[src/rtl/plic_pkg.sv]
// plic_pkg: shared FSM state encoding and default timeout for the PLIC Wishbone arbiter.
//   IDLE    - port free, round-robin pick among requesters
//   BUSY    - granted master drives the PLIC port
//   RELEASE - one dead cycle with s_stb low before the port is offered again
package plic_pkg;
    typedef enum logic [1:0] {
        IDLE    = 2'd0,
        BUSY    = 2'd1,
        RELEASE = 2'd2
    } plic_state_e;
    localparam int PLIC_TIMEOUT = 255;
endpackage

[src/rtl/rr_picker.sv]
// rr_picker: combinational round-robin one-hot select.
//   req - request vector
//   ptr - index searched first; the search wraps upward from here
//   gnt - one-hot winner (all zero when nothing is requesting)
//   idx - binary index of the winner
//   vld - at least one request present
module rr_picker #(
    parameter int N  = 2,
    parameter int IW = (N > 1) ? $clog2(N) : 1
) (
    input  logic [N-1:0]  req,
    input  logic [IW-1:0] ptr,
    output logic [N-1:0]  gnt,
    output logic [IW-1:0] idx,
    output logic          vld
);
    always_comb begin
        gnt = '0;
        idx = '0;
        vld = 1'b0;
        for (int i = 0; i < N; i++) begin
            if (!vld && req[(int'(ptr) + i) % N]) begin
                gnt[(int'(ptr) + i) % N] = 1'b1;
                idx = IW'((int'(ptr) + i) % N);
                vld = 1'b1;
            end
        end
    end
endmodule

[src/rtl/plic_wb_arbiter.sv]
// plic_wb_arbiter: round-robin arbiter sharing one PLIC Wishbone register port among masters.
//   clk, reset_n               - rising-edge clock, asynchronous active-low reset
//   m_cyc/m_stb/m_we           - per-master cycle, strobe, write enable
//   m_adr/m_dat_i              - packed per-master address / write data (master k in slice k)
//   m_dat_o/m_ack              - broadcast read data, per-master acknowledge
//   s_cyc/s_stb/s_we/s_adr/s_dat_o - muxed request toward the PLIC (zero unless BUSY)
//   s_dat_i/s_ack              - PLIC read data and acknowledge
//   grant                      - one-hot owner, zero when the port is free
//   timeout_err                - pulses in the cycle a transaction is forced to complete
module plic_wb_arbiter
    import plic_pkg::*;
#(
    parameter int NUM_MASTERS = 2,
    parameter int PADDR_SIZE  = 30,
    parameter int PDATA_SIZE  = 32,
    parameter int TIMEOUT     = PLIC_TIMEOUT
) (
    input  logic                              clk,
    input  logic                              reset_n,
    input  logic [NUM_MASTERS-1:0]            m_cyc,
    input  logic [NUM_MASTERS-1:0]            m_stb,
    input  logic [NUM_MASTERS-1:0]            m_we,
    input  logic [NUM_MASTERS*PADDR_SIZE-1:0] m_adr,
    input  logic [NUM_MASTERS*PDATA_SIZE-1:0] m_dat_i,
    output logic [PDATA_SIZE-1:0]             m_dat_o,
    output logic [NUM_MASTERS-1:0]            m_ack,
    output logic                              s_cyc,
    output logic                              s_stb,
    output logic                              s_we,
    output logic [PADDR_SIZE-1:0]             s_adr,
    output logic [PDATA_SIZE-1:0]             s_dat_o,
    input  logic [PDATA_SIZE-1:0]             s_dat_i,
    input  logic                              s_ack,
    output logic [NUM_MASTERS-1:0]            grant,
    output logic                              timeout_err
);
    localparam int IW = (NUM_MASTERS > 1) ? $clog2(NUM_MASTERS) : 1;
    localparam int CW = $clog2(TIMEOUT + 1);

    plic_state_e            state;
    logic [NUM_MASTERS-1:0] req, pick;
    logic [IW-1:0]          pick_idx, gidx, rr_ptr, nxt_ptr;
    logic                   pick_vld, busy, live, ack_hit, to_hit;
    logic [CW-1:0]          cnt;

    assign req = m_cyc & m_stb;

    rr_picker #(.N(NUM_MASTERS), .IW(IW)) u_pick (
        .req(req),
        .ptr(rr_ptr),
        .gnt(pick),
        .idx(pick_idx),
        .vld(pick_vld)
    );

    // A granted master that drops m_cyc abandons its cycle; nothing is acked then.
    assign busy    = (state == BUSY);
    assign live    = busy && m_cyc[gidx];
    assign ack_hit = live && s_ack;
    // cnt holds the 1-based number of the current BUSY cycle; a real ack wins a tie.
    assign to_hit  = live && !s_ack && (cnt == CW'(TIMEOUT));
    assign nxt_ptr = (gidx == IW'(NUM_MASTERS - 1)) ? '0 : gidx + 1'b1;

    assign s_cyc       = live;
    assign s_stb       = live && m_stb[gidx];
    assign s_we        = live && m_we[gidx];
    assign s_adr       = live ? m_adr[gidx*PADDR_SIZE +: PADDR_SIZE] : '0;
    assign s_dat_o     = live ? m_dat_i[gidx*PDATA_SIZE +: PDATA_SIZE] : '0;
    assign m_ack       = (ack_hit || to_hit) ? grant : '0;
    assign m_dat_o     = ack_hit ? s_dat_i : '0;
    assign timeout_err = to_hit;

    always_ff @(posedge clk or negedge reset_n) begin
        if (!reset_n) begin
            state  <= IDLE;
            grant  <= '0;
            gidx   <= '0;
            rr_ptr <= '0;
            cnt    <= '0;
        end else begin
            case (state)
                IDLE: if (pick_vld) begin
                    state <= BUSY;
                    grant <= pick;
                    gidx  <= pick_idx;
                    cnt   <= CW'(1);
                end
                BUSY: begin
                    if (!live || ack_hit || to_hit) state <= RELEASE;
                    if (ack_hit || to_hit) rr_ptr <= nxt_ptr;
                    if (cnt != CW'(TIMEOUT)) cnt <= cnt + 1'b1;
                end
                RELEASE: begin
                    state <= IDLE;
                    grant <= '0;
                end
                default: state <= IDLE;
            endcase
        end
    end
endmodule

[config.mk]
export PLATFORM = asap7
export DESIGN_NAME = plic_wb_arbiter
export DESIGN_NICKNAME = d
export VERILOG_FILES = /design/src/rtl/plic_pkg.sv /design/src/rtl/rr_picker.sv /design/src/rtl/plic_wb_arbiter.sv
export SDC_FILE = /design/constraint.sdc
export NUM_CORES = 1
export LEC_CHECK = 0
export BUFFER_PORTS_ARGS = -buffer_cell BUFx2_ASAP7_75t_R
export CORE_UTILIZATION = 35
export CORNER = WC
export CTS_CLUSTER_DIAMETER = 25
export DETAILED_ROUTE_END_ITERATION = 16
export PLACE_DENSITY_LB_ADDON = 0.12
export SLEW_MARGIN = 5
export SYNTH_ARGS = -nofsm -noshare
export SYNTH_HDL_FRONTEND = slang
export SYNTH_SLANG_ARGS = --single-unit
[constraint.sdc]
# times in ps, capacitances in fF
create_clock -name clk -period 340 [get_ports clk]
set_input_delay 34 -clock clk [delete_from_list [all_inputs] [get_ports clk]]
set_output_delay 34 -clock clk [all_outputs]
set_load 1 [all_outputs]
==> results of run 1 <==
## cells in the mapped netlist
master	n	area [sq um]
AND3x1_ASAP7_75t_R	103	9.01
AND2x2_ASAP7_75t_R	70	6.12
AO21x1_ASAP7_75t_R	70	6.12
BUFx2_ASAP7_75t_R	34	2.48
INVx1_ASAP7_75t_R	15	0.656
DFFASRHQNx1_ASAP7_75t_R	14	5.31
NOR2x1_ASAP7_75t_R	6	0.525
NAND2x1_ASAP7_75t_R	5	0.437
OAI22x1_ASAP7_75t_R	5	0.729
OA21x2_ASAP7_75t_R	4	0.408
AO22x1_ASAP7_75t_R	3	0.394
BUFx6f_ASAP7_75t_R	3	0.437
OA211x2_ASAP7_75t_R	3	0.350
OR3x1_ASAP7_75t_R	3	0.262
OR4x1_ASAP7_75t_R	3	0.306
AO221x1_ASAP7_75t_R	2	0.292
AOI21x1_ASAP7_75t_R	2	0.233
AND4x1_ASAP7_75t_R	1	0.102
OR2x2_ASAP7_75t_R	1	0.0875
TIEHIx1_ASAP7_75t_R	1	0.0437
XNOR2x2_ASAP7_75t_R	1	0.160
## cell type report
cell class | count | area, sq um | area share
tie cells | 14 | 0.612 | 0.00994
well taps | 72 | 2.10 | 0.0341
clock buffers | 4 | 0.394 | 0.00639
repair buffers | 319 | 26.6 | 0.432
flip-flops and latches | 14 | 5.31 | 0.0862
inverters | 15 | 0.700 | 0.0114
multi-input cells | 282 | 25.9 | 0.420
## stage by stage
step                      instances  total power, mW
after CTS                       715            0.606
after global placement          705            0.537
after floorplan                 362            0.405
after detailed placement        705            0.542
after global routing            720            0.647
final                           720            0.622
## power by group
group | total [mW] | internal (mW) | switching, mW
Clock | 0.0283 | 0.0148 | 0.0135
Sequential | 0.0575 | 0.0494 | 0.00813
Combinational | 0.536 | 0.298 | 0.237
Total | 0.622 | 0.362 | 0.259
## registers in the layout (all words and copies together) (netlist names)
register  flops
gidx          1
state         2
rr_ptr        1
cnt           8
grant         2
## cell families after synthesis
logic type,count (synthesis)
compound gates,89
xor+xnor,1
buf+inv,52
flops,14
other cells,1
simple gates,192
## worst min path at each step
stage / endpoint / slack [ps] / depth (start not counted)
3_5_place_dp: grant[0] / 51 / 1
2_1_floorplan: cnt[0] / 6 / 0
6_report: grant[0] / 13 / 3
4_1_cts: cnt[0] / 17 / 3
5_1_grt: grant[0] / 16 / 3
3_3_place_gp: grant[0] / 52 / 1
## placed cells by master, fill, tap and decap left out, types with 4 or more instances in the layout
| cell | n |
|---|---|
| BUFx2_ASAP7_75t_R | 211 |
| AND3x1_ASAP7_75t_R | 102 |
| BUFx3_ASAP7_75t_R | 90 |
| AO21x1_ASAP7_75t_R | 69 |
| AND2x2_ASAP7_75t_R | 68 |
| DFFASRHQNx1_ASAP7_75t_R | 14 |
| TIEHIx1_ASAP7_75t_R | 14 |
| INVx1_ASAP7_75t_R | 13 |
| BUFx6f_ASAP7_75t_R | 11 |
| NOR2x1_ASAP7_75t_R | 5 |
| NAND2x1_ASAP7_75t_R | 5 |
| OAI22x1_ASAP7_75t_R | 5 |
| BUFx12f_ASAP7_75t_R | 5 |
| OA21x2_ASAP7_75t_R | 4 |
## critical path, stage by stage, from the launching register on
cell and delay, ps:
DFFASRHQNx1_ASAP7_75t_R 108, BUFx3_ASAP7_75t_R 42, INVx3_ASAP7_75t_R 11, AO21x2_ASAP7_75t_R 40
BUFx6f_ASAP7_75t_R 41, BUFx4f_ASAP7_75t_R 36, AND3x1_ASAP7_75t_R 39, BUFx2_ASAP7_75t_R 31
## layer usage
metal / track usage / vias up / share of wire
M4: 0.0370 / 169 / 0.13
M6: 0 / 0 / 0
M7: 0 / - / 0
M2: 0.219 / 2236 / 0.31
M3: 0.221 / 382 / 0.44
M1: - / 1795 / -
M5: 0.0650 / 0 / 0.12
## what timing repair did
action | 4_1_cts | 5_1_grt
gates cloned | 3 | 2
hold buffers | 2 | 0
gates resized for setup | 87 | 27
endpoints found under the hold margin | 14 | 0
pin swaps | 31 | 36
setup endpoints to repair | 108 | 110
setup buffers | 2 | 3
==> flow_metrics.py, run 1 <==
metrics = {
    "route": {
        "total_number_of_vias": 4582,
        "drt_first_iter_violations": 106,
        "routed_wire_length_per_instance_um": 1.96,
        "route.detailed.vias_per_inst": 6.36,
        "postRouteWirelength_um": 1410,
        "wl_m4_um": 184,
        "drc": 0,
        "m3_length_um": 613,
        "firstDrtPassIters": 3,
        "wl_m2_um": 435,
        "ant_nets": 0,
    },
    "die": {
        "initial_utilization": 0.359,
        "core_area_sq_um": 96.1,
        "die_area_sq_um": 142,
        "placementRows": 36,
        "die-height_um": 11.9,
        "dieWidth_um": 11.9,
        "boundaryPins": 267,
    },
    "run_status": {
        "violated_checks": "setup timing",
        "run_status": "finished with violations",
    },
    "synth": {
        "synth_sequential_area_ratio": 0.154,
        "yosys.area_share.xor_xnor": 0.00465,
        "synth_compound_area_frac": 0.247,
        "synth_comb_area_leader": "simple AND/OR/NAND/NOR gates",
        "synth.distinct_cells": 21,
        "syn_area_per_cell_sq_um": 0.0988,
        "yosys.area_share.simple": 0.489,
        "synthesis.yosys.warnings": 1,
        "syn_inst": 349,
        "synth_adder_area_share": 0,
        "synthesis_stage_register_bit_count": 14,
        "synth_area_sq_um": 34.5,
    },
    "placement": {
        "detailed_place_hpwl_um": 1120,
        "place.gp.congestion": 0.542,
        "placed_area_sq_um": 57.8,
        "io_buffers": 266,
        "place_ws_ps": -44.3,
    },
    "timing": {
        "fmax_mhz": 2230,
        "number_of_hold_violations_in_the_final_report": 0,
        "skew_ps": 4.99,
        "timing.setup.tns_ps": -10145,
        "timing_max_transition_violations_final": 0,
        "finalHoldWorstSlack_ps": 13.1,
        "post-route-min-period_ps": 449,
        "postLayoutSetupSlackWorst_ps": -109,
        "timing.final.setup_violations": 109,
        "max_slew.worst_pin.slew_ps": 127,
        "timing.slew.headroom": 0.604,
        "unrepaired_setup_endpoints_after_global_routing": "true",
        "min_period_over_period": 1.32,
    },
    "global_routing": {
        "grt_max_degree": 64,
        "grt_pass1_wl_um": 2060,
        "via_count_of_the_first_global_routing_pass": 4508,
        "overflow": 0,
        "gr-usage-all-layers": 0.111,
    },
    "setup_path": {
        "rr_endpoint": "cnt[7]",
        "type_of_the_worst_setup_path": "register to output pin",
        "setup.worst_path.start": "gidx",
        "endpoint_kind_of_the_worst_setup_timing_path": "output pin",
        "cp-start-kind": "register",
        "worst_ep_required_time_ps": 306,
        "worstRegToRegCells": 5,
        "setup.reg_to_reg.worst_slack_ps": -21,
        "source_of_the_worst_register_to_register_timing_path": "cnt[3]",
        "cp.arrival_ps": 415,
        "endpoint": "s_adr[26]",
        "crit_path_max_fanout": 6,
    },
    "clock_tree": {
        "worstSkewPairLatency_ps": 65,
        "cts_root_buf": "BUFx2_ASAP7_75t_R",
        "clock-sinks": 14,
        "cts_tree": "done",
        "clk_pin_slew_worst_paths_ps": 44,
        "ctsLongestPathBuffers": 2,
        "clock_tree.htree_level_count": 1,
        "tritoncts.num_buffers": 3,
    },
    "final_layout": {
        "area_growth_pct": 78.7,
        "fin_nets": 814,
        "layout-drive-gt1-share": 0.628,
        "antenna-diode-count": 0,
        "layout.cell_area.non_filler_sq_um": 61.6,
        "final_core_util": 0.641,
        "final.fill_count": 614,
    },
    "min_path": {
        "hold_path_class": "input pin to async pin",
    },
    "pwr": {
        "power.ir.vdd_worst_mv": 3.97,
        "total_leakage_power_nw": 1010,
        "power_per_cell_area_nw_per_um2": 10100,
    },
    "run": {
        "max_cap_violations": 0,
    },
}
Note: power is estimated with default switching activity, not from simulation.
==> run 2: changes to the inputs <==
clock period = 400 ps   (was 340 ps; I/O delays follow)
==> flow_metrics.py, run 2 (same netlist as run 1, synthesis figures left out) <==
metrics = {
    "setup_path": {
        "list_of_cells_traversed_by_the_critical_path": "AND2x2 -> AO21x2 -> AND2x4 -> BUFx6f -> AND3x1 -> BUFx3",
        "setup.worst_path.start": "gidx",
        "cp-start-kind": "register",
        "worst_ep_required_time_ps": 360,
        "cp.arrival_ps": 413,
        "crit_path_max_fanout": 11,
        "worstRegToRegCells": 4,
        "cpMaxStageDelayCell": "DFFASRHQNx1_ASAP7_75t_R",
        "rr_endpoint": "cnt[1]",
        "endpoint_kind_of_the_worst_setup_timing_path": "output pin",
        "worst_stage_delay_on_the_critical_path_ps": 121,
        "setup.reg_to_reg.worst_slack_ps": 20,
        "type_of_the_worst_setup_path": "register to output pin",
        "source_of_the_worst_register_to_register_timing_path": "cnt[3]",
        "endpoint": "m_dat_o[2]",
    },
    "timing": {
        "number_of_hold_violations_in_the_final_report": 0,
        "fmax_mhz": 2210,
        "timing.slew.headroom": 0.609,
        "max_slew.worst_pin.slew_ps": 125,
        "timing.final.setup_violations": 100,
        "unrepaired_setup_endpoints_after_global_routing": "true",
        "post-route-min-period_ps": 453,
        "min_period_over_period": 1.13,
        "timing_max_transition_violations_final": 0,
        "postLayoutSetupSlackWorst_ps": -52.7,
        "skew_ps": 4.11,
    },
    "placement": {
        "placed_area_sq_um": 55.4,
        "io_buffers": 266,
        "detailed_place_hpwl_um": 1100,
        "place.gp.congestion": 0.584,
        "placed_cells": 681,
    },
    "clock_tree": {
        "cts_root_buf": "BUFx2_ASAP7_75t_R",
        "ctsLongestPathBuffers": 2,
        "clock_tree.htree_level_count": 1,
        "tritoncts.num_buffers": 3,
        "cts_tree": "done",
        "clk_pin_slew_worst_paths_ps": 38,
        "worstSkewPairLatency_ps": 62,
        "clock-sinks": 14,
    },
    "final_layout": {
        "largest_register_ffs": 8,
        "max_flop_register": "cnt",
        "fin_nets": 787,
        "final_core_util": 0.599,
        "layout.cell_area.non_filler_sq_um": 57.6,
        "antenna-diode-count": 0,
        "layout-drive-gt1-share": 0.608,
        "layout.cells.non_filler": 692,
        "mostFrequentLayoutCell": "BUFx2_ASAP7_75t_R",
        "top_regs": "cnt (8), grant (2), state (2)",
        "area_growth_pct": 67.0,
        "mostFrequentLayoutCells": "249 x BUFx2_ASAP7_75t_R, 103 x AND3x1_ASAP7_75t_R, 69 x AO21x1_ASAP7_75t_R",
    },
    "run": {
        "max_cap_violations": 0,
    },
    "route": {
        "route.detailed.vias_per_inst": 6.41,
        "ant_nets": 0,
        "postRouteWirelength_um": 1370,
        "drc": 0,
        "drt_first_iter_violations": 132,
        "routed_wire_length_per_instance_um": 1.97,
        "total_number_of_vias": 4436,
        "firstDrtPassIters": 4,
    },
    "global_routing": {
        "grt_max_degree": 61,
        "gr-usage-all-layers": 0.109,
        "grt_pass1_wl_um": 2020,
        "overflow": 0,
        "via_count_of_the_first_global_routing_pass": 4278,
    },
    "min_path": {
        "hold_path_class": "input pin to async pin",
    },
    "die": {
        "dieWidth_um": 11.9,
        "initial_utilization": 0.359,
        "core_area_sq_um": 96.1,
        "die-height_um": 11.9,
        "placementRows": 36,
        "die_area_sq_um": 142,
        "boundaryPins": 267,
    },
    "run_status": {
        "violated_checks": "setup timing",
        "run_status": "finished with violations",
    },
    "pwr": {
        "power_per_cell_area_nw_per_um2": 8140,
        "power.ir.vdd_worst_mv": 3.74,
        "total_leakage_power_nw": 885,
    },
}
[run 2: cell count changes in the layout (fill, tap and decap cells not counted), moves of 2 or more]
cell	change
BUFx2_ASAP7_75t_R	+38
BUFx4f_ASAP7_75t_R	-3
BUFx3_ASAP7_75t_R	-52
AND2x2_ASAP7_75t_R	-2
BUFx6f_ASAP7_75t_R	-6
AND2x4_ASAP7_75t_R	+2
BUFx12f_ASAP7_75t_R	-3
[run 2: timing repair]
| item | CTS | global route |
|---|---|---|
| endpoints found under the hold margin | 14 | 0 |
| setup buffers | 5 | 0 |
| pin swaps | 1 | 0 |
| hold buffers | 1 | 0 |
| endpoints found under the setup margin | 100 | 100 |
| gates resized for setup | 49 | 4 |
| cloned | 2 | 0 |
[run 2: area by class of cell]
class	count	area, sq um
Timing Repair Buffer	292	22.8
Clock buffer	3	0.219
Tie cell	14	0.612
Inverter	15	0.685
Tap cell	72	2.10
Multi-Input combinational cell	282	25.8
Fill cell	615	38.5
Sequential cell	14	5.31
[run 2: worst max-delay path: cells and delay by family (launching register included)]
kind | cells | cell delay, ps
flip-flops | 1 | 121
AO/OA/AOI/OAI | 1 | 53
buffers and inverters | 2 | 60
AND/OR/NAND/NOR | 3 | 115
[run 2: stage by stage]
step | power, mW | worst slack (ps) | hold WS, ps | TNS [ps]
2_1_floorplan | 0.342 | 7.04 | 11.8 | 0
3_3_place_gp | 0.424 | 13.6 | 57.8 | 0
3_5_place_dp | 0.427 | 11.0 | 58.2 | 0
4_1_cts | 0.466 | -48.9 | 3.49 | -4116
5_1_grt | 0.491 | -61.3 | 3.22 | -5404
6_report | 0.469 | -52.7 | 1.73 | -4510
[run 2: metal layers]
metal	routed length (um)	GRT usage	vias up	share of wire
M1	-	-	1740	-
M2	393	0.218	2119	0.29
M3	576	0.213	407	0.42
M4	226	0.0399	170	0.17
M5	168	0.0659	0	0.12
M6	0	0	0	0
M7	0	0	-	0
[run 2: power breakdown]
| group | internal [mW] | total [mW] | switching [mW] | leakage, nW |
|---|---|---|---|---|
| Sequential | 0.0420 | 0.0496 | 0.00758 | 30.1 |
| Clock | 0.00604 | 0.0161 | 0.0101 | 2.83 |
| Combinational | 0.213 | 0.403 | 0.189 | 852 |
[run 2: how the worst min path moves through the flow]
| stage | start | cells after the start | end |
|---|---|---|---|
| after global routing | reset_n | 2 | cnt[0] |
| after global placement | reset_n | 1 | cnt[3] |
| final | reset_n | 2 | state[0] |
| after CTS | reset_n | 2 | cnt[2] |
| after detailed placement | reset_n | 1 | state[0] |
| after floorplan | reset_n | 0 | cnt[0] |
